File: src/rtl/t05_huff_decode_if.sv
// Bundle of the Huffman decoder's control, bit-stream, node-memory and character-sink signals.
// slave is the decoder side; master is the environment that drives it.
interface t05_huff_decode_if #(
    parameter int ADDR_W = 9
) ();
    logic                  start;
    logic [31:0]           tot_char;
    logic                  bit_in;
    logic                  bit_valid;
    logic                  bit_ready;
    logic                  node_req;
    logic [ADDR_W-1:0]     node_addr;
    logic                  node_ack;
    logic [2*ADDR_W+8:0]   node_data;
    logic [7:0]            char_out;
    logic                  char_valid;
    logic                  char_ready;
    logic                  done;
    logic                  err;

    modport master (
        output start, tot_char, bit_in, bit_valid, node_ack, node_data, char_ready,
        input  bit_ready, node_req, node_addr, char_out, char_valid, done, err
    );

    modport slave (
        input  start, tot_char, bit_in, bit_valid, node_ack, node_data, char_ready,
        output bit_ready, node_req, node_addr, char_out, char_valid, done, err
    );
endinterface

File: src/rtl/t05_huff_decode.sv
// Huffman bit-stream decoder: walks a code tree in external node memory one bit per branch
// and emits one character per leaf until the requested number of characters is produced.
module t05_huff_decode #(
    parameter int ADDR_W    = 9,
    parameter int MAX_DEPTH = 127,
    parameter int ROOT      = 0
) (
    input  logic                clk,
    input  logic                rst_n,
    t05_huff_decode_if.slave    bus
);
    localparam int                 DEPTH_W = $clog2(MAX_DEPTH + 1);
    localparam logic [DEPTH_W-1:0] MAX_D   = DEPTH_W'(MAX_DEPTH);
    localparam logic [DEPTH_W-1:0] ONE_D   = DEPTH_W'(1);
    localparam logic [ADDR_W-1:0]  ROOT_A  = ADDR_W'(ROOT);

    typedef enum logic [2:0] {
        S_IDLE  = 3'd0,
        S_FETCH = 3'd1,
        S_CHECK = 3'd2,
        S_BIT   = 3'd3,
        S_EMIT  = 3'd4,
        S_DONE  = 3'd5,
        S_ERR   = 3'd6
    } state_t;

    state_t              r_state;
    logic [ADDR_W-1:0]   r_cur;
    logic [DEPTH_W-1:0]  r_depth;
    logic [31:0]         r_count;
    logic [31:0]         r_tot;
    logic                r_leaf;
    logic [7:0]          r_char;
    logic [ADDR_W-1:0]   r_left;
    logic [ADDR_W-1:0]   r_right;
    logic                r_single;
    logic                r_bit_ready;
    logic                r_node_req;
    logic [ADDR_W-1:0]   r_node_addr;
    logic [7:0]          r_char_out;
    logic                r_char_valid;
    logic                r_done;
    logic                r_err;

    logic [31:0]         w_count_inc;
    logic [ADDR_W-1:0]   w_next_node;

    assign w_count_inc = r_count + 32'd1;
    assign w_next_node = bus.bit_in ? r_right : r_left;

    assign bus.bit_ready  = r_bit_ready;
    assign bus.node_req   = r_node_req;
    assign bus.node_addr  = r_node_addr;
    assign bus.char_out   = r_char_out;
    assign bus.char_valid = r_char_valid;
    assign bus.done       = r_done;
    assign bus.err        = r_err;

    // Decoder FSM; every handshake output is registered and changes only on state transitions.
    always_ff @(posedge clk or negedge rst_n) begin
        if (!rst_n) begin
            r_state      <= S_IDLE;
            r_cur        <= ROOT_A;
            r_depth      <= '0;
            r_count      <= 32'd0;
            r_tot        <= 32'd0;
            r_leaf       <= 1'b0;
            r_char       <= 8'd0;
            r_left       <= '0;
            r_right      <= '0;
            r_single     <= 1'b0;
            r_bit_ready  <= 1'b0;
            r_node_req   <= 1'b0;
            r_node_addr  <= '0;
            r_char_out   <= 8'd0;
            r_char_valid <= 1'b0;
            r_done       <= 1'b0;
            r_err        <= 1'b0;
        end else begin
            case (r_state)
                S_IDLE, S_DONE, S_ERR: begin
                    if (bus.start) begin
                        r_err <= 1'b0;
                        if (bus.tot_char == 32'd0) begin
                            r_done  <= 1'b1;
                            r_state <= S_DONE;
                        end else begin
                            r_done      <= 1'b0;
                            r_tot       <= bus.tot_char;
                            r_count     <= 32'd0;
                            r_cur       <= ROOT_A;
                            r_depth     <= '0;
                            r_node_req  <= 1'b1;
                            r_node_addr <= ROOT_A;
                            r_state     <= S_FETCH;
                        end
                    end
                end
                S_FETCH: begin
                    if (bus.node_ack) begin
                        r_leaf     <= bus.node_data[2*ADDR_W+8];
                        r_char     <= bus.node_data[2*ADDR_W+7 -: 8];
                        r_left     <= bus.node_data[2*ADDR_W-1 -: ADDR_W];
                        r_right    <= bus.node_data[ADDR_W-1:0];
                        r_node_req <= 1'b0;
                        r_state    <= S_CHECK;
                    end
                end
                S_CHECK: begin
                    r_single <= 1'b0;
                    if (r_leaf && (r_depth != '0)) begin
                        r_char_out   <= r_char;
                        r_char_valid <= 1'b1;
                        r_state      <= S_EMIT;
                    end else if (r_leaf) begin
                        // Root is itself a leaf: burn one bit per symbol so the stream stays aligned.
                        r_single    <= 1'b1;
                        r_bit_ready <= 1'b1;
                        r_state     <= S_BIT;
                    end else if (r_depth == MAX_D) begin
                        r_err   <= 1'b1;
                        r_state <= S_ERR;
                    end else begin
                        r_bit_ready <= 1'b1;
                        r_state     <= S_BIT;
                    end
                end
                S_BIT: begin
                    if (bus.bit_valid && r_bit_ready) begin
                        r_bit_ready <= 1'b0;
                        r_depth     <= r_depth + ONE_D;
                        if (r_single) begin
                            r_char_out   <= r_char;
                            r_char_valid <= 1'b1;
                            r_state      <= S_EMIT;
                        end else begin
                            r_cur       <= w_next_node;
                            r_node_addr <= w_next_node;
                            r_node_req  <= 1'b1;
                            r_state     <= S_FETCH;
                        end
                    end
                end
                S_EMIT: begin
                    if (bus.char_ready) begin
                        r_char_valid <= 1'b0;
                        r_count      <= w_count_inc;
                        if (w_count_inc == r_tot) begin
                            r_done  <= 1'b1;
                            r_state <= S_DONE;
                        end else begin
                            r_cur       <= ROOT_A;
                            r_depth     <= '0;
                            r_node_req  <= 1'b1;
                            r_node_addr <= ROOT_A;
                            r_state     <= S_FETCH;
                        end
                    end
                end
                default: begin
                    r_state <= S_IDLE;
                end
            endcase
        end
    end
endmodule

File: src/flat_wrapper.sv
// flat-port wrapper written by rule: the top's interface ports become plain ports
module t05_huff_decode_flat 
#(
    parameter int ADDR_W    = 9,
    parameter int MAX_DEPTH = 127,
    parameter int ROOT      = 0
)
  (clk, rst_n, bus_start, bus_tot_char, bus_bit_in, bus_bit_valid, bus_node_ack, bus_node_data, bus_char_ready, bus_bit_ready, bus_node_req, bus_node_addr, bus_char_out, bus_char_valid, bus_done, bus_err);
  t05_huff_decode_if #(.ADDR_W(ADDR_W)) bus_i ();
  input  logic clk;
  input  logic rst_n;
  input wire logic [$bits(bus_i.start)-1:0] bus_start;
  input wire logic [$bits(bus_i.tot_char)-1:0] bus_tot_char;
  input wire logic [$bits(bus_i.bit_in)-1:0] bus_bit_in;
  input wire logic [$bits(bus_i.bit_valid)-1:0] bus_bit_valid;
  input wire logic [$bits(bus_i.node_ack)-1:0] bus_node_ack;
  input wire logic [$bits(bus_i.node_data)-1:0] bus_node_data;
  input wire logic [$bits(bus_i.char_ready)-1:0] bus_char_ready;
  output wire logic [$bits(bus_i.bit_ready)-1:0] bus_bit_ready;
  output wire logic [$bits(bus_i.node_req)-1:0] bus_node_req;
  output wire logic [$bits(bus_i.node_addr)-1:0] bus_node_addr;
  output wire logic [$bits(bus_i.char_out)-1:0] bus_char_out;
  output wire logic [$bits(bus_i.char_valid)-1:0] bus_char_valid;
  output wire logic [$bits(bus_i.done)-1:0] bus_done;
  output wire logic [$bits(bus_i.err)-1:0] bus_err;
  assign bus_i.start = bus_start;
  assign bus_i.tot_char = bus_tot_char;
  assign bus_i.bit_in = bus_bit_in;
  assign bus_i.bit_valid = bus_bit_valid;
  assign bus_i.node_ack = bus_node_ack;
  assign bus_i.node_data = bus_node_data;
  assign bus_i.char_ready = bus_char_ready;
  assign bus_bit_ready = bus_i.bit_ready;
  assign bus_node_req = bus_i.node_req;
  assign bus_node_addr = bus_i.node_addr;
  assign bus_char_out = bus_i.char_out;
  assign bus_char_valid = bus_i.char_valid;
  assign bus_done = bus_i.done;
  assign bus_err = bus_i.err;
  t05_huff_decode #(.ADDR_W(ADDR_W), .MAX_DEPTH(MAX_DEPTH), .ROOT(ROOT)) u_core (.clk(clk), .rst_n(rst_n), .bus(bus_i));
endmodule
File: config.mk
export PLATFORM = ihp-sg13g2
export DESIGN_NAME = t05_huff_decode_flat
export DESIGN_NICKNAME = d
export VERILOG_FILES = /design/src/rtl/t05_huff_decode_if.sv /design/src/rtl/t05_huff_decode.sv /design/src/flat_wrapper.sv
export SDC_FILE = /design/constraint.sdc
export NUM_CORES = 1
export LEC_CHECK = 0
export ABC_AREA = 1
export ABC_CLOCK_PERIOD_IN_PS = 4500
export BUFFER_PORTS_ARGS = -buffer_cell sg13g2_buf_4
export CORE_AREA = 30 30 213 216
export DETAILED_ROUTE_END_ITERATION = 10
export DIE_AREA = 0 0 243 246
export PLACE_DENSITY = 0.63
export SETUP_SLACK_MARGIN = 0.5
export SYNTH_ARGS = -nofsm -noshare
export SYNTH_HDL_FRONTEND = slang
export SYNTH_SLANG_ARGS = --single-unit
File: constraint.sdc
create_clock -name clk -period 4.5 [get_ports clk]
set_input_delay 0.675 -clock clk [delete_from_list [all_inputs] [get_ports clk]]
set_output_delay 0.675 -clock clk [all_outputs]
set_load 0.02 [all_outputs]
==> results of run 1 <==
cells by family (layout without fill, tap and decap cells):
kind of cell	after synthesis	after routing	synth area share, %
AND/OR/NAND/NOR	309	309	22.7
multiplexers	56	56	8.78
buffers and inverters	95	254	5.74
AO/OA/AOI/OAI	83	83	6.59
XOR/XNOR	29	29	3.64
flip-flops	124	124	52.5
per-stage QoR:
stage	cells	util, %	power [mW]	cell area, µm²
2_1_floorplan	696	-	2.92	11600
3_3_place_gp	802	38.1	3.22	12900
3_5_place_dp	802	38.1	3.23	12900
4_1_cts	855	42.6	4.72	14400
5_1_grt	855	42.6	4.90	14400
6_report	855	42.6	4.68	14400
cell usage in the layout, fill, tap and decap left out, drive strengths merged, types with 17 or more instances in the layout:
master | Yosys | routed
a21oi | 20 | 20
buf | 25 | 180
dfrbpq | 124 | 124
inv | 70 | 74
mux2 | 56 | 56
nand2 | 173 | 173
nand3 | 35 | 35
nand4 | 20 | 20
nor2 | 37 | 37
nor3 | 18 | 18
o21ai | 59 | 59
xnor2 | 17 | 17
routing by layer:
layer / track usage, % / up-vias / share of wire [%]
Metal1: - / 2719 / -
Metal2: 12.2 / 2272 / 54
Metal3: 8.41 / 54 / 45
Metal4: 0.0787 / 0 / 1.3
Metal5: 0 / - / 0
area by class of cell:
type | instances | area (µm²) | area share [%]
Sequential cell | 124 | 6070 | 42.2
Clock inverter | 4 | 21.8 | 0.151
Clock buffer | 49 | 1500 | 10.5
Timing Repair Buffer | 131 | 1580 | 11.0
Multi-Input combinational cell | 477 | 4830 | 33.5
Inverter | 70 | 381 | 2.65
flip-flops by register name, indices dropped and copies added (netlist names):
signal and count:
u_core.r_depth 7, u_core.bus.done 1, u_core.r_count 32, u_core.r_single 1
u_core.bus.bit_ready 1, u_core.r_state 3, u_core.bus.err 1, u_core.r_left 9
u_core.r_tot 32, u_core.r_leaf 1, u_core.r_char 8, u_core.r_right 9
u_core.bus.node_addr 9, u_core.bus.node_req 1, u_core.bus.char_out 8, u_core.bus.char_valid 1
worst min-delay path: stages, from the launching register on:
cell	delay (ps)
dfrbpq_1	180
nand2_2	40
o21ai_1	40
Yosys cell counts:
| library cell | n |
|---|---|
| nor3_2 | 10 |
| dfrbpq_1 | 124 |
| nand4_1 | 20 |
| nand3_1 | 35 |
| nor2_1 | 36 |
| nor3_1 | 8 |
| o21ai_1 | 59 |
| mux2_1 | 56 |
| nand2_2 | 17 |
| nor2_2 | 1 |
| buf_16 | 1 |
| xnor2_1 | 17 |
| nor4_1 | 9 |
| buf_4 | 2 |
| inv_1 | 70 |
| a21o_1 | 1 |
| nand3b_1 | 3 |
| a22oi_1 | 3 |
| and2_1 | 2 |
| buf_1 | 19 |
| buf_8 | 3 |
| a21oi_1 | 20 |
| nand2b_1 | 10 |
| nand2_1 | 156 |
| xor2_1 | 12 |
| nor2b_1 | 1 |
| nand2b_2 | 1 |
how the worst max path moves through the flow:
stage                      startpoint                      end  slack [ps]  depth (start not counted)
detailed placement  u_core.r_count[0]  u_core.bus.node_addr[7]        1120                         19
global placement    u_core.r_count[0]  u_core.bus.node_addr[4]        1240                         21
floorplan           u_core.r_count[0]        u_core.r_depth[0]        1890                         21
CTS                 u_core.r_count[0]  u_core.bus.node_addr[0]        1120                         19
global route        u_core.r_count[0]  u_core.bus.node_addr[7]         690                         21
finish              u_core.r_count[0]  u_core.bus.node_addr[0]        1130                         19
where the power goes:
part	switching (mW)	total [mW]	internal, mW
Combinational	0.514	1.01	0.493
Sequential	0.163	2.20	2.03
Clock	0.420	1.48	1.05
Total	1.10	4.68	3.58
==> impl_metrics.env, run 1 <==
export IMPL_status="complete, but fails checks"
export IMPL_violations="fanout limit"
export IMPL_reg2reg_depth=19
export IMPL_hp_start="u_core.r_depth[5]"
export IMPL_globalplace_congestion=0.530
export IMPL_start_util_pct=34.2
export IMPL_rsz0062_at_grt="no"
export IMPL_routed_via_count=5045
export IMPL_drv_cap=0
export IMPL_layout_drive_gt1_share_pct=19.3
export IMPL_fmax_ghz=0.297
export IMPL_worst_setup_path_end_kind="flop"
export IMPL_worst_r2r_endpoint="u_core.bus.node_addr[0]"
export IMPL_tightest_slew_ps=477
export IMPL_h_tree_depth=5
export IMPL_final_net_count=919
export IMPL_slew_headroom_pct=81.0
export IMPL_cp_cell_sequence="nand3_1, nor3_2, nand4_1, nor3_2, nand4_1, nor3_2, nand3_1, nor3_2, nand4_1, nor3_2, xnor2_1, xor2_1, nand2_2, nor2_2, nand3_1, nand3_1, buf_1, nand2_2, nand2_1"
export IMPL_synthTopCellsByArea="dfrbpq_1 53%, nand2_1 9.8%, mux2_1 8.8%"
export IMPL_postCtsSetupRepairBufs=0
export IMPL_nFillCells=2045
export IMPL_r2r_slack_ps=1130
export IMPL_hold_path_class="reg2reg"
export IMPL_syn_area_um2=11600
export IMPL_hold_slack_ps=287
export IMPL_hold_violations=0
export IMPL_synth_top_area_share_pct=52.5
export IMPL_wire_per_inst_um=26.5
export IMPL_path_clk_slew_ps=20
export IMPL_die_x_um=243
export IMPL_clock_latency_ps=370
export IMPL_wl_metal2_mm=12.2
export IMPL_synth_top_area_cell="dfrbpq_1"
export IMPL_grt_remaining_overflow=0
export IMPL_p_leak_nw=1310
export IMPL_die_area_um2=59800
export IMPL_die_h_um=246
export IMPL_n_antenna_cell=0
export IMPL_grt_start_max_net_pins=17
export IMPL_yosysWarnings=1
export IMPL_clockBufferDepth=3
export IMPL_tns_ps=0
export IMPL_ir_worst_vdd_uv=3710
export IMPL_taps=0
export IMPL_cp_num_buf_inv=1
export IMPL_fin_ws_ps=1130
export IMPL_ys_ff_latch=124
export IMPL_wl_metal3_mm=10.2
export IMPL_coreArea_um2=33800
export IMPL_dp_worst_setup_slack_ps=1120
export IMPL_cp_start_kind="flop"
export IMPL_slew_viol_final=0
export IMPL_worstPathMaxFanout=8
export IMPL_setup_violations=0
export IMPL_drv_fanout=1
export IMPL_final_antenna_net_count=0
export IMPL_crit_type="reg2reg"
export IMPL_ys_seq_area_share_pct=52.5
export IMPL_route_metal4_wl_um=296
export IMPL_arrival_ps=3610
export IMPL_drc=0
export IMPL_drt_iter0_markers=179
export IMPL_synth_distinct_cells=27
export IMPL_cp_common_cell="nor3_2"
export IMPL_synth_cells=696
export IMPL_via_per_inst=5.90
export IMPL_rr_startpoint="u_core.r_count[0]"
export IMPL_placement_io_buffers=87
export IMPL_cts_root_buf="buf_8"
export IMPL_period_share_pct=74.9
export IMPL_grt_pass1_vias=5358
export IMPL_crit_path_top_delay_cell="dfrbpq_1"
export IMPL_post_cts_resized=0
export IMPL_core_rowCount=49
export IMPL_fin_crit_ps=3370
export IMPL_dpl_hpwl_mm=17.9
export IMPL_whs_path_depth=2
export IMPL_crit_family="simple AND/OR/NAND/NOR gates"
export IMPL_hold_end="u_core.r_depth[5]"
export IMPL_grt_pass1_wl_mm=34.9
export IMPL_clock_skew_ps=11.1
export IMPL_cts_sinks=124
export IMPL_cts_hold_buffers=0
export IMPL_syn_num_nets=762
export IMPL_power_density_nw_per_um2=325
export IMPL_io_pins=88
export IMPL_critPathMaxStageDelay_ps=280
export IMPL_area_delta_synth_final_pct=24.4
export IMPL_syn_avg_cell_area_um2=16.6
export IMPL_cts_tree="built"
export IMPL_grt_usage_pct=5.09
export IMPL_worstPathRequired_ps=4740
export IMPL_antenna_found_initial=0
export IMPL_drt_wl_total_mm=22.7
export IMPL_numCtsBuffers=49
export IMPL_drtPass1Iterations=4
(Power assumes the default switching activity.)
==> inputs of run 2 (changes only) <==
--- a/config.mk
+++ b/config.mk
@@ -6,12 +6,12 @@
 export NUM_CORES = 1
 export LEC_CHECK = 0
 export ABC_AREA = 1
-export ABC_CLOCK_PERIOD_IN_PS = 4500
+export ABC_CLOCK_PERIOD_IN_PS = 3000
 export BUFFER_PORTS_ARGS = -buffer_cell sg13g2_buf_4
 export CORE_AREA = 30 30 213 216
 export DETAILED_ROUTE_END_ITERATION = 10
 export DIE_AREA = 0 0 243 246
-export PLACE_DENSITY = 0.63
+export PLACE_DENSITY = 0.65
 export SETUP_SLACK_MARGIN = 0.5
 export SYNTH_ARGS = -nofsm -noshare
 export SYNTH_HDL_FRONTEND = slang
==> constraint.sdc (replaced) <==
create_clock -name clk -period 3 [get_ports clk]
set_input_delay 0.45 -clock clk [delete_from_list [all_inputs] [get_ports clk]]
set_output_delay 0.45 -clock clk [all_outputs]
set_load 0.02 [all_outputs]
==> impl_metrics.env, run 2 (synthesis gave the netlist of run 1 again) <==
export IMPL_status="complete, but fails checks"
export IMPL_violations="fanout limit"
export IMPL_fin_crit_ps=2790
export IMPL_layout_drive_gt1_share_pct=22.2
export IMPL_cp_start_kind="flop"
export IMPL_grt_usage_pct=5.38
export IMPL_clock_skew_ps=7.00
export IMPL_antenna_found_initial=0
export IMPL_intPower_mw=5.47
export IMPL_core_rowCount=49
export IMPL_grt_remaining_overflow=0
export IMPL_globalplace_congestion=0.531
export IMPL_drv_fanout=1
export IMPL_p_switching_mw=1.71
export IMPL_h_tree_depth=5
export IMPL_r2r_slack_ps=210
export IMPL_slew_viol_final=0
export IMPL_die_h_um=246
export IMPL_grt_pass1_wl_mm=36.9
export IMPL_tightest_slew_ps=433
export IMPL_worstPathRequired_ps=3250
export IMPL_final_net_count=974
export IMPL_io_pins=88
export IMPL_cp_common_cell="nand3_1"
export IMPL_pwr_share_seq_pct=45.8
export IMPL_clockBufferDepth=3
export IMPL_clock_latency_ps=370
export IMPL_hold_end="u_core.r_tot[29]"
export IMPL_total_power_mw=7.18
export IMPL_cts_root_buf="buf_8"
export IMPL_p_comb_share_pct=23.5
export IMPL_numCtsBuffers=49
export IMPL_switching_share_pct=23.8
export IMPL_crit_path_top_delay_cell="dfrbpq_2"
export IMPL_tns_ps=0
export IMPL_worst_r2r_endpoint="u_core.bus.node_addr[4]"
export IMPL_routed_via_count=5267
export IMPL_worst_setup_path_end_kind="flop"
export IMPL_crit_start="u_core.r_count[1]"
export IMPL_p_leak_nw=1280
export IMPL_coreArea_um2=33800
export IMPL_reg2reg_depth=31
export IMPL_p_clk_share_pct=30.7
export IMPL_die_x_um=243
export IMPL_slew_headroom_pct=82.7
export IMPL_area_delta_synth_final_pct=29.5
export IMPL_critPathMaxStageDelay_ps=190
export IMPL_whs_path_depth=3
export IMPL_rsz0062_at_grt="yes"
export IMPL_via_per_inst=5.78
export IMPL_final_antenna_net_count=0
export IMPL_hold_violations=0
export IMPL_drv_cap=0
export IMPL_fmax_ghz=0.359
export IMPL_ir_worst_vdd_uv=18800
export IMPL_mostFrequentLayoutCell="nand2_1"
export IMPL_power_density_nw_per_um2=480
export IMPL_die_area_um2=59800
export IMPL_crit_type="reg2reg"
export IMPL_worstPathMaxFanout=4
export IMPL_layout_common_cells="140 x nand2_1, 121 x dfrbpq_1, 90 x buf_1"
export IMPL_grt_pass1_vias=5684
export IMPL_hp_start="bus_tot_char[29]"
export IMPL_period_share_pct=93.0
export IMPL_cts_hold_buffers=0
export IMPL_cts_tree="built"
export IMPL_rr_startpoint="u_core.r_count[1]"
export IMPL_grt_start_max_net_pins=17
export IMPL_setup_violations=0
export IMPL_path_clk_slew_ps=20
export IMPL_drc=0
export IMPL_n_antenna_cell=0
export IMPL_taps=0
export IMPL_utilization_pct=44.3
export IMPL_drt_wl_total_mm=24.1
export IMPL_reg_top3="u_core.r_count (32), u_core.r_tot (32)"
export IMPL_drtPass1Iterations=4
export IMPL_arrival_ps=3040
export IMPL_hold_path_class="in2reg"
export IMPL_placement_io_buffers=87
export IMPL_start_util_pct=34.2
export IMPL_drt_iter0_markers=254
export IMPL_dpl_hpwl_mm=18.6
export IMPL_wire_per_inst_um=26.4
export IMPL_cts_sinks=124
-- run 2: critical path, delay by kind of cell (launching register included) --
kind	cells	cell delay, ps
buf+inv	7	600
flops	1	190
simple gates	24	1890
-- run 2: worst max-delay path by stage --
stage | end | slack [ps] | cells after the start
2_1_floorplan | u_core.r_depth[0] | 420 | 21
3_3_place_gp | u_core.bus.node_addr[6] | 150 | 19
3_5_place_dp | u_core.bus.node_addr[1] | -4 | 19
4_1_cts | u_core.bus.node_addr[0] | 270 | 23
5_1_grt | u_core.bus.node_addr[4] | -90 | 31
6_report | u_core.bus.node_addr[4] | 210 | 31
-- run 2: metal layers --
metal | routed length (µm) | global-route usage [%] | vias to the layer above
Metal1 | - | - | 2832
Metal2 | 13000 | 13.0 | 2355
Metal3 | 10800 | 8.87 | 80
Metal4 | 371 | 0 | 0
Metal5 | 0 | 0 | -
-- run 2: through the flow --
step	instance area (µm²)	std cells	setup slack [ps]	hold slack [ps]
final	15000	911	211	257
after global routing	15000	911	-93.6	232
after CTS	14800	903	265	240
after detailed placement	13000	815	-4.19	284
after global placement	13000	815	147	277
after floorplan	11600	696	420	267
-- run 2: power by group through the flow --
stage               registers (mW)  logic, mW  clock network, mW
global placement              3.31       1.57                  0
global route                  3.34       1.87               2.32
floorplan                     3.29       1.09                  0
finish                        3.29       1.69               2.21
CTS                           3.29       1.66               2.23
detailed placement            3.32       1.59                  0
-- run 2: final cells by class --
cell class	instances	area, µm²
clock buffers	50	1510
clock inverters	4	21.8
fillers	1989	18800
inverters	70	381
multi-input cells	477	4930
flip-flops and latches	124	6080
repair buffers	186	2050
-- run 2: timing repair --
item                       CTS  global route
setup buffers               34             8
setup endpoints to repair   19            20
pin swaps                   17            27
resized for setup            9            25
==> inputs of run 3 (changes only) <==
--- a/config.mk
+++ b/config.mk
@@ -6,12 +6,11 @@
 export NUM_CORES = 1
 export LEC_CHECK = 0
 export ABC_AREA = 1
-export ABC_CLOCK_PERIOD_IN_PS = 3000
 export BUFFER_PORTS_ARGS = -buffer_cell sg13g2_buf_4
 export CORE_AREA = 30 30 213 216
 export DETAILED_ROUTE_END_ITERATION = 10
 export DIE_AREA = 0 0 243 246
-export PLACE_DENSITY = 0.65
+export PLACE_DENSITY = 0.63
 export SETUP_SLACK_MARGIN = 0.5
 export SYNTH_ARGS = -nofsm -noshare
 export SYNTH_HDL_FRONTEND = slang
==> constraint.sdc (replaced) <==
create_clock -name clk -period 3.3 [get_ports clk]
set_input_delay 0.495 -clock clk [delete_from_list [all_inputs] [get_ports clk]]
set_output_delay 0.495 -clock clk [all_outputs]
set_load 0.02 [all_outputs]
==> impl_metrics.env, run 3 (synthesis gave the netlist of run 1 again) <==
export IMPL_via_per_inst=5.79
export IMPL_antenna_found_initial=0
export IMPL_drc=0
export IMPL_tightest_slew_ps=440
export IMPL_violations="fanout limit"
export IMPL_p_switching_mw=1.53
export IMPL_grt_remaining_overflow=0
export IMPL_fin_cells=904
export IMPL_fin_crit_ps=2690
export IMPL_placement_io_buffers=87
export IMPL_grt_usage_pct=5.18
export IMPL_hp_start="u_core.r_depth[6]"
export IMPL_io_pins=88
export IMPL_start_util_pct=34.2
export IMPL_hold_path_class="reg2reg"
export IMPL_die_x_um=243
export IMPL_clock_skew_ps=8.26
export IMPL_clockBufferDepth=3
export IMPL_reg_top3="u_core.r_count (32), u_core.r_tot (32)"
export IMPL_wl_metal2_mm=12.5
export IMPL_hold_slack_ps=287
export IMPL_die_area_um2=59800
export IMPL_cp_common_cell="nor3_2"
export IMPL_wl_metal3_mm=10.6
export IMPL_cts_root_buf="buf_8"
export IMPL_wire_per_inst_um=26.0
export IMPL_layout_drive_gt1_share_pct=20.6
export IMPL_worstPathRequired_ps=3530
export IMPL_fin_ws_ps=610
export IMPL_pwr_share_seq_pct=46.2
export IMPL_slew_headroom_pct=82.4
export IMPL_rsz0062_at_grt="yes"
export IMPL_total_power_mw=6.48
export IMPL_crit_path_top_delay_cell="dfrbpq_2"
export IMPL_routed_via_count=5236
export IMPL_area_delta_synth_final_pct=28.3
export IMPL_r2r_slack_ps=610
export IMPL_fmax_ghz=0.372
export IMPL_p_clk_share_pct=31.2
export IMPL_critPathMaxStageDelay_ps=200
export IMPL_numCtsBuffers=49
export IMPL_nFillCells=2022
export IMPL_p_leak_nw=1290
export IMPL_grt_start_max_net_pins=17
export IMPL_cp_num_buf_inv=2
export IMPL_cts_sinks=124
export IMPL_die_h_um=246
export IMPL_n_antenna_cell=0
export IMPL_taps=0
export IMPL_utilization_pct=43.9
export IMPL_clock_latency_ps=370
export IMPL_drt_iter0_markers=203
export IMPL_cp_start_kind="flop"
export IMPL_route_metal4_wl_um=464
export IMPL_arrival_ps=2920
export IMPL_drv_cap=0
export IMPL_slew_viol_final=0
export IMPL_core_rowCount=49
export IMPL_drv_fanout=1
export IMPL_globalplace_congestion=0.538
export IMPL_path_clk_slew_ps=20
export IMPL_crit_family="simple AND/OR/NAND/NOR gates"
export IMPL_placed_cell_area_um2=12900
export IMPL_final_net_count=968
export IMPL_grt_pass1_vias=5464
export IMPL_drtPass1Iterations=4
export IMPL_drt_wl_total_mm=23.5
export IMPL_stdcell_area_um2=14800
export IMPL_status="complete, but fails checks"
export IMPL_place_inst=804
export IMPL_ir_worst_vdd_uv=5820
export IMPL_h_tree_depth=5
export IMPL_power_density_nw_per_um2=437
export IMPL_cp_cell_sequence="nand3_1, nor3_2, nand4_1, nor3_2, nand4_1, nor3_2, nand3_1, nor3_2, nand4_1, nor3_2, xnor2_1, xor2_1, nand2_2, nor2_2, nand3_1, buf_1, nand2_2, buf_8, nand2_2, o21ai_1"
export IMPL_layout_common_cells="151 x nand2_1, 121 x dfrbpq_1, 89 x buf_4"
export IMPL_intPower_mw=4.95
export IMPL_tns_ps=0
export IMPL_cts_tree="built"
export IMPL_coreArea_um2=33800
export IMPL_worst_r2r_endpoint="u_core.r_depth[4]"
export IMPL_final_antenna_net_count=0
export IMPL_mostFrequentLayoutCell="nand2_1"
export IMPL_p_comb_share_pct=22.7
export IMPL_worstPathMaxFanout=8
export IMPL_setup_violations=0
export IMPL_dpl_hpwl_mm=18.2
export IMPL_worst_setup_path_end_kind="flop"
export IMPL_whs_path_depth=2
export IMPL_dp_worst_setup_slack_ps=103
export IMPL_rr_startpoint="u_core.r_count[1]"
export IMPL_reg2reg_depth=20
export IMPL_hold_end="u_core.r_depth[6]"
export IMPL_grt_pass1_wl_mm=35.4
export IMPL_period_share_pct=81.5
export IMPL_hold_violations=0
export IMPL_crit_type="reg2reg"
export IMPL_switching_share_pct=23.6
[run 3: cell count changes in the layout (fill, tap and decap cells not counted), sizes merged]
| cell | delta |
|---|---|
| buf | -7 |
[run 3: what timing repair did]
item / 4_1_cts / 5_1_grt
pin swaps: 16 / 19
hold buffers: 0 / 0
setup buffers: 36 / 11
gates resized for setup: 6 / 12
setup endpoints to repair: 19 / 19
[run 3: power by group through the flow]
stage	logic, mW	registers (mW)	clock network [mW]
floorplan	0.987	2.99	0
global placement	1.38	3.02	0
detailed placement	1.39	3.02	0
CTS	1.45	3.00	2.04
global route	1.62	3.04	2.12
finish	1.47	2.99	2.02
[run 3: layout make-up]
type	count	area (µm²)	share of cell area (%)
sequential	124	6080	41.0
multi-input combinational	477	4870	32.8
timing repair buffer	180	1980	13.3
clock buffer	49	1500	10.1
inverter	70	383	2.58
clock inverter	4	21.8	0.147
[run 3: how the worst max path moves through the flow]
| stage | to | start | depth (start not counted) |
|---|---|---|---|
| floorplan | u_core.r_depth[0] | u_core.r_count[0] | 21 |
| global placement | u_core.bus.node_addr[1] | u_core.r_count[0] | 21 |
| detailed placement | u_core.bus.node_addr[8] | u_core.r_count[0] | 21 |
| CTS | u_core.bus.node_addr[6] | u_core.r_count[3] | 23 |
| global route | u_core.r_depth[4] | u_core.r_count[2] | 25 |
| finish | u_core.r_depth[4] | u_core.r_count[1] | 20 |
[run 3: tightest hold or removal path: stages, from the launching register on]
cell and delay (ps):
dfrbpq_1 170, nand2_1 40, o21ai_1 40
[run 3: metal layers]
layer / track usage (%) / part of all wire (%)
Metal2: 12.4 / 53
Metal3: 8.64 / 45
Metal4: 0 / 2.0
Metal5: 0 / 0
